--- config.mk ---
export PLATFORM = asap7
export DESIGN_NAME = control_unit
export DESIGN_NICKNAME = d
export VERILOG_FILES = /design/src/rtl/control_unit.sv
export SDC_FILE = /design/constraint.sdc
export NUM_CORES = 1
export LEC_CHECK = 0
export ABC_AREA = 1
export BUFFER_PORTS_ARGS = -buffer_cell BUFx2_ASAP7_75t_R
export CAP_MARGIN = 20
export CORE_MARGIN = 0.5
export CORE_UTILIZATION = 50
export CORNER = TC
export DETAILED_ROUTE_END_ITERATION = 12
export GPL_ROUTABILITY_DRIVEN = 0
export PLACE_DENSITY = 0.75
export SLEW_MARGIN = 20
export SYNTH_ARGS = -nofsm -noshare
export SYNTH_HDL_FRONTEND = slang
export SYNTH_SLANG_ARGS = --single-unit
export TNS_END_PERCENT = 20
--- constraint.sdc ---
# times in ps, capacitances in fF
create_clock -name clock -period 774 [get_ports clock]
set_input_delay 154.8 -clock clock [delete_from_list [all_inputs] [get_ports clock]]
set_output_delay 154.8 -clock clock [all_outputs]
set_load 2 [all_outputs]
--- src/rtl/control_unit.sv ---
// Multi-cycle control unit: fetches 8-bit instructions from RAM, sequences
// operand fetches and drives register-load / ALU-latch / store pulses.
module control_unit #(
  parameter int                ADDR_W     = 8,
  parameter logic [ADDR_W-1:0] START_ADDR = '0
) (
  input  logic              clock,
  input  logic              reset,
  input  logic              start,
  output logic              ram_enable,
  output logic              we,
  output logic [ADDR_W-1:0] addr,
  output logic [7:0]        ram_wdata,
  input  logic [7:0]        ram_rdata,
  input  logic [9:0]        ula_result,
  output logic              setRegA,
  output logic              setRegB,
  output logic              latch_ula,
  output logic [3:0]        ula_operation,
  output logic [7:0]        operando,
  output logic              busy,
  output logic              halted,
  output logic              error,
  output logic [ADDR_W-1:0] pc
);

  localparam logic [3:0] CLS_NOP  = 4'h0;
  localparam logic [3:0] CLS_LDA  = 4'h1;
  localparam logic [3:0] CLS_LDB  = 4'h2;
  localparam logic [3:0] CLS_ALU  = 4'h3;
  localparam logic [3:0] CLS_STR  = 4'h4;
  localparam logic [3:0] CLS_JMP  = 4'h5;
  localparam logic [3:0] CLS_HALT = 4'hF;

  typedef enum logic [2:0] {
    IDLE, FETCH, DECODE, OPFETCH, OPLOAD, EXEC, HALT
  } state_t;

  state_t            state, state_next;
  logic [7:0]        ir;
  logic [7:0]        operand_q;
  logic [7:0]        operando_q;
  logic [3:0]        ula_op_q;
  logic [ADDR_W-1:0] pc_q;
  logic              error_q;

  // Upper ALU result bits are not stored anywhere.
  logic unused_ula_hi;
  assign unused_ula_hi = ^ula_result[9:8];

  function automatic logic needs_operand(input logic [3:0] cls);
    return (cls == CLS_LDA) || (cls == CLS_LDB) || (cls == CLS_STR) || (cls == CLS_JMP);
  endfunction

  function automatic logic is_illegal(input logic [3:0] cls);
    return !(needs_operand(cls) || cls == CLS_NOP || cls == CLS_ALU || cls == CLS_HALT);
  endfunction

  always_comb begin
    state_next    = state;
    ram_enable    = 1'b0;
    we            = 1'b0;
    addr          = '0;
    ram_wdata     = 8'h00;
    setRegA       = 1'b0;
    setRegB       = 1'b0;
    latch_ula     = 1'b0;
    operando      = operando_q;
    ula_operation = ula_op_q;
    case (state)
      IDLE: if (start) state_next = FETCH;
      FETCH: begin
        ram_enable = 1'b1;
        addr       = pc_q;
        state_next = DECODE;
      end
      DECODE: begin
        if (ram_rdata[7:4] == CLS_NOP)            state_next = FETCH;
        else if (ram_rdata[7:4] == CLS_ALU)       state_next = EXEC;
        else if (needs_operand(ram_rdata[7:4]))   state_next = OPFETCH;
        else                                      state_next = HALT;
      end
      OPFETCH: begin
        ram_enable = 1'b1;
        addr       = pc_q;
        state_next = OPLOAD;
      end
      OPLOAD: state_next = EXEC;
      EXEC: begin
        state_next = FETCH;
        case (ir[7:4])
          CLS_LDA: begin operando = operand_q; setRegA = 1'b1; end
          CLS_LDB: begin operando = operand_q; setRegB = 1'b1; end
          CLS_ALU: begin ula_operation = ir[3:0]; latch_ula = 1'b1; end
          CLS_STR: begin
            ram_enable = 1'b1;
            we         = 1'b1;
            addr       = ADDR_W'(operand_q);
            ram_wdata  = ula_result[7:0];
          end
          default: ;
        endcase
      end
      HALT: if (start) state_next = FETCH;
      default: state_next = IDLE;
    endcase
  end

  always_ff @(posedge clock or negedge reset) begin
    if (!reset) begin
      state      <= IDLE;
      pc_q       <= START_ADDR;
      ir         <= 8'h00;
      operand_q  <= 8'h00;
      operando_q <= 8'h00;
      ula_op_q   <= 4'h0;
      error_q    <= 1'b0;
    end else begin
      state <= state_next;
      case (state)
        IDLE: if (start) pc_q <= START_ADDR;
        HALT: if (start) begin
          pc_q    <= START_ADDR;
          error_q <= 1'b0;
        end
        DECODE: begin
          ir   <= ram_rdata;
          pc_q <= pc_q + ADDR_W'(1);
          if (is_illegal(ram_rdata[7:4])) error_q <= 1'b1;
        end
        OPLOAD: begin
          operand_q <= ram_rdata;
          pc_q      <= pc_q + ADDR_W'(1);
        end
        EXEC: begin
          // Capture what EXEC drove so the datapath controls hold afterwards.
          operando_q <= operando;
          ula_op_q   <= ula_operation;
          if (ir[7:4] == CLS_JMP) pc_q <= ADDR_W'(operand_q);
        end
        default: ;
      endcase
    end
  end

  assign busy   = (state != IDLE) && (state != HALT);
  assign halted = (state == HALT);
  assign error  = error_q;
  assign pc     = pc_q;

endmodule

==> flow_metrics.env, run 1 <==
export IMPL_status="finished, final reports clean"
export IMPL_p_total_mw=0.3474
export IMPL_syn_area_um2=37.43
export IMPL_grt_setup_unrepaired="false"
export IMPL_finalHoldViolCount=0
export IMPL_synth_area_top_cells="DFFASRHQNx1, OAI21x1, NOR2x1"
export IMPL_wl_um=673
export IMPL_path_max_fanout=27
export IMPL_cts_setup_buffers=0
export IMPL_fp_row_count=31
export IMPL_final_util=0.6226
export IMPL_dieWidth_um=9.651
export IMPL_synth_seq_area_share=0.4051
export IMPL_yosysWarnings=1
export IMPL_synth_cell_types=30
export IMPL_cts_inserted_buffers=5
export IMPL_port_buffers=62
export IMPL_drive_gt1_frac=0.2514
export IMPL_ir_worst_vdd_uv=1583
export IMPL_syn_area_per_cell_um2=0.1386
export IMPL_worstPathCellList="NOR3x2 > AND3x1 > OR2x2 > OAI21x1 > BUFx2"
export IMPL_worst_ep_required_time_ps=619
export IMPL_crit_slowest_cell="DFFASRHQNx1"
export IMPL_skew_ps=4.784
export IMPL_r2r_start="state[0]"
export IMPL_clk_transition_reported_paths_ps=39
export IMPL_leakagePower_nw=30.62
export IMPL_core_area_um2=71.86
export IMPL_synth_top_area_share=0.4051
export IMPL_min_delay_start="operando_q[7]"
export IMPL_startpoint="state[0]"
export IMPL_min_period_ps=607.9
export IMPL_placed_cell_area_um2=44.09
export IMPL_cts_num_sinks=40
export IMPL_setup_violations=0
export IMPL_fmax_mhz=1645
export IMPL_grt_total_usage=0.09545
export IMPL_relSlewSlack=0.4282
export IMPL_hold_slack_ps=57.02
export IMPL_firstDrtPassIters=4
export IMPL_worstPathArrival_ps=453
export IMPL_antenna_cells=0
export IMPL_fin_ws_ps=166.1
export IMPL_gr_total_overflow=0
export IMPL_wl_per_cell_um=1.572
export IMPL_clk_path_buf_depth=2
export IMPL_place_inst=421
export IMPL_finalNonFillerCells=428
export IMPL_synthArstFlopShare=1.000
export IMPL_synth_cells=270
export IMPL_cts_resized=0
export IMPL_grt_max_degree=41
export IMPL_final_area_um2=44.75
export IMPL_die_area_um2=93.14
export IMPL_clkLatencyLatePin_ps=54
export IMPL_htree_levels=2
export IMPL_worstSetupStartpointType="register"
export IMPL_cap_violations=0
export IMPL_synth_top_area_cell="DFFASRHQNx1"
export IMPL_vias=2691
export IMPL_rr_worst_depth=4
export IMPL_power_density_nw_per_um2=7765
export IMPL_holdBufCountCts=0
export IMPL_synth_commonest_cells="DFFASRHQNx1, NOR2x1, OAI21x1"
export IMPL_finalCritPeriodShare=0.7854
export IMPL_start_util=0.5208
export IMPL_grt_pass1_vias=2541
export IMPL_cts_tree="built"
export IMPL_endpoint="operando[0]"
export IMPL_r2r_end="operando_q[0]"
export IMPL_drv_slew=0
export IMPL_ff2ff_setup_slack_ps=384
export IMPL_fin_tns_setup_ps=0
export IMPL_pre_cts_slack_ps=231.5
export IMPL_post_dp_hpwl_um=507.7
export IMPL_io_pins=65
export IMPL_critPathCaptureType="primary output"
export IMPL_ant_nets=0
export IMPL_synth_seq_cells=40
export IMPL_die_h_um=9.651
export IMPL_hold_class="register to register"
export IMPL_grt_pass1_wl_um=1119
export IMPL_nNetsFinal=387
export IMPL_root_buffer="BUFx2"
export IMPL_area_growth_pct=19.56
export IMPL_max_stage_delay_ps=120
export IMPL_drc=0
export IMPL_worst_setup_path_type="register to primary output"
export IMPL_routed_via_density=6.287
export IMPL_max_slew_worst_pin_slew_ps=183.0
export IMPL_drt_iter0_markers=45
export IMPL_synth_main_ff_cell="DFFASRHQNx1"
-- routing by layer --
layer / GRT usage / wire [um]
M7: 0 / 0
M6: 0 / 0
M5: 0.02408 / 18
M4: 0.02499 / 64
M3: 0.1977 / 336
M2: 0.2181 / 255
-- layout by cell type (no fill, tap or decap), types with 7 or more instances in the layout --
cell type	Yosys	layout
BUFx2	8	67
NOR2x1	40	40
DFFASRHQNx1	40	40
TIEHIx1	1	40
OAI21x1	34	34
INVx1	33	33
AO21x1	20	20
NAND2x1	19	19
AOI21x1	17	17
AND3x1	12	12
AO32x1	8	8
AND2x2	7	7
-- logic make-up (layout without fill, tap and decap cells) --
family,Yosys count,in the layout,synth area share
buffers and inverters,47,104,0.08064
adder cells (fa/ha/maj),1,1,0.003506
XOR/XNOR,4,4,0.01714
other,1,40,0.001169
AO/OA/AOI/OAI,87,87,0.2587
AND/OR/NAND/NOR,90,90,0.2337
flip-flops,40,40,0.4051
-- state kept, by name (all words and copies together) (netlist names) --
signal      cells
state           3
operando_q      8
ula_op_q        4
operand_q       8
error           1
pc              8
ir              8
-- cell type report --
cell class,instances,area (um^2)
Clock inverter,1,0.08748
Clock buffer,6,0.5686
Timing Repair Buffer,62,4.520
Fill cell,434,27.12
Sequential cell,40,15.16
Tap cell,62,1.808
Inverter,35,1.648
Tie cell,40,1.750
Multi-Input combinational cell,182,19.20
-- worst min-delay path by stage --
stage,slack [ps],endpoint,depth (start not counted)
2_1_floorplan,58,operando_q[5],1
3_3_place_gp,59,operando_q[5],1
3_5_place_dp,60,operando_q[5],1
4_1_cts,58,operando_q[5],1
5_1_grt,59,operando_q[5],1
6_report,57,operando_q[7],1
-- worst max-delay path, delay by kind of cell (launching register included) --
kind / cells / cell delay [ps]
and+or+nand+nor: 3 / 228
DFF: 1 / 120
buffers and inverters: 1 / 26
AOI/OAI and AO/OA: 1 / 18
-- power by group --
group	internal [mW]	switching, mW
Combinational	0.0757	0.115
Sequential	0.0914	0.0324
Clock	0.0127	0.0206
Power figures use the tool's default switching activity.
==> run 2: changes to the inputs <==
--- a/config.mk
+++ b/config.mk
@@ -13,7 +13,7 @@
 export CORNER = TC
 export DETAILED_ROUTE_END_ITERATION = 12
 export GPL_ROUTABILITY_DRIVEN = 0
-export PLACE_DENSITY = 0.75
+export PLACE_DENSITY = 0.78
 export SLEW_MARGIN = 20
 export SYNTH_ARGS = -nofsm -noshare
 export SYNTH_HDL_FRONTEND = slang
==> constraint.sdc (replaced) <==
# times in ps, capacitances in fF
create_clock -name clock -period 490 [get_ports clock]
set_input_delay 98 -clock clock [delete_from_list [all_inputs] [get_ports clock]]
set_output_delay 98 -clock clock [all_outputs]
set_load 2 [all_outputs]
==> flow_metrics.env, run 2 (same netlist as run 1, synthesis figures left out) <==
export IMPL_status="finished, final reports clean"
export IMPL_grt_total_usage=0.09527
export IMPL_worstSetupStartpointType="register"
export IMPL_setup_violations=0
export IMPL_drt_iter0_markers=49
export IMPL_finalNonFillerCells=435
export IMPL_drt_m2_wl_um=249
export IMPL_skew_ps=5.194
export IMPL_die_area_um2=93.14
export IMPL_final_area_um2=45.26
export IMPL_fp_row_count=31
export IMPL_ff2ff_setup_slack_ps=160
export IMPL_power_density_nw_per_um2=12220
export IMPL_min_delay_start="ram_rdata[0]"
export IMPL_pre_cts_slack_ps=83.65
export IMPL_ir_worst_vdd_uv=2929
export IMPL_area_growth_pct=20.92
export IMPL_wl_m3_um=324
export IMPL_finalCritPeriodShare=0.9534
export IMPL_dieWidth_um=9.651
export IMPL_relSlewSlack=0.4564
export IMPL_worst_setup_path_type="register to primary output"
export IMPL_clkLatencyLatePin_ps=56
export IMPL_critPathCaptureType="primary output"
export IMPL_holdBufCountCts=0
export IMPL_cts_tree="built"
export IMPL_r2r_start="state[0]"
export IMPL_worstPathArrival_ps=369
export IMPL_drive_gt1_frac=0.2654
export IMPL_antenna_cells=0
export IMPL_hold_slack_ps=55.58
export IMPL_drc=0
export IMPL_seqCellArea_um2=15.16
export IMPL_die_h_um=9.651
export IMPL_fin_ws_ps=22.84
export IMPL_path_max_fanout=16
export IMPL_start_util=0.5208
export IMPL_grt_max_degree=41
export IMPL_cts_inserted_buffers=5
export IMPL_final_common_cell="BUFx2"
export IMPL_htree_levels=2
export IMPL_finalHoldViolCount=0
export IMPL_dr_wl_m4_um=68
export IMPL_vias=2666
export IMPL_r2r_end="pc[0]"
export IMPL_leakagePower_nw=31.35
export IMPL_cts_num_sinks=40
export IMPL_placed_cell_area_um2=44.35
export IMPL_hold_path_end="operand_q[0]"
export IMPL_core_area_um2=71.86
export IMPL_firstDrtPassIters=3
export IMPL_cts_setup_buffers=0
export IMPL_wl_per_cell_um=1.543
export IMPL_multi_input_area_um2=19.20
export IMPL_final_cell_mix="BUFx2, NOR2x1, DFFASRHQNx1, TIEHIx1, OAI21x1"
export IMPL_clk_transition_reported_paths_ps=41
export IMPL_fillers=416
export IMPL_root_buffer="BUFx2"
export IMPL_gr_total_overflow=0
export IMPL_io_pins=65
export IMPL_worst_ep_required_time_ps=392
export IMPL_post_dp_hpwl_um=523
export IMPL_fmax_mhz=2141
export IMPL_cts_resized=0
export IMPL_grt_pass1_wl_um=1117
export IMPL_wl_um=671
export IMPL_fin_tns_setup_ps=0
export IMPL_min_path_cells=2
export IMPL_min_period_ps=467.2
export IMPL_rr_worst_depth=6
export IMPL_routed_via_density=6.129
export IMPL_ant_nets=0
export IMPL_grt_setup_unrepaired="false"
export IMPL_hold_class="input pin to register"
export IMPL_clk_path_buf_depth=2
export IMPL_drv_slew=0
export IMPL_port_buffers=62
export IMPL_nNetsFinal=393
export IMPL_place_inst=424
export IMPL_grt_pass1_vias=2493
export IMPL_max_slew_worst_pin_slew_ps=174.0
export IMPL_cap_violations=0
[run 2: changes by cell type in the layout (fill, tap and decap cells not counted), sizes merged]
cell	change
BUF	+5
INV	+2
[run 2: metrics by stage]
| stage | total power [mW] | utilization |
|---|---|---|
| floorplan | 0.4513 | - |
| global placement | 0.4993 | 0.6172 |
| detailed placement | 0.5037 | 0.6172 |
| CTS | 0.5516 | 0.6261 |
| global route | 0.5771 | 0.6297 |
| finish | 0.5531 | 0.6297 |
[run 2: layer usage]
layer  global-route usage  share of wire  vias to the layer above
M4                0.02544           0.10                       34
M7                      0              0                        -
M2                 0.2162           0.37                     1425
M1                      -              -                     1054
M5                0.02502          0.042                        0
M3                 0.1977           0.48                      153
M6                      0              0                        0
[run 2: how the worst max path moves through the flow]
stage	slack [ps]	to	startpoint
2_1_floorplan	124	operando[0]	state[2]
3_3_place_gp	85	operando[0]	state[1]
3_5_place_dp	84	operando[2]	state[1]
4_1_cts	14	operando[2]	state[1]
5_1_grt	7	operando[6]	state[0]
6_report	23	operando[7]	state[0]
[run 2: layout make-up]
class	instances	area share
Clock buffer	5	0.008054
Clock inverter	3	0.006121
Inverter	35	0.03640
Multi-Input combinational cell	182	0.4243
Sequential cell	40	0.3351
Tap cell	62	0.03995
Tie cell	40	0.03866
Timing Repair Buffer	68	0.1115
[run 2: critical path, cell delays in order (launching register included)]
cell and delay (ps):
DFFASRHQNx1 104, NOR2x2 32, NAND2x2 29, NOR3x2 37, OR2x2 61, OAI21x1 21, BUFx2 25
[run 2: power breakdown]
group          internal [mW]  switching [mW]  total (mW)  leakage, nW
Sequential             0.144          0.0449       0.189         6.46
Clock                 0.0138          0.0354      0.0492        0.674
Combinational          0.126           0.189       0.315         24.2
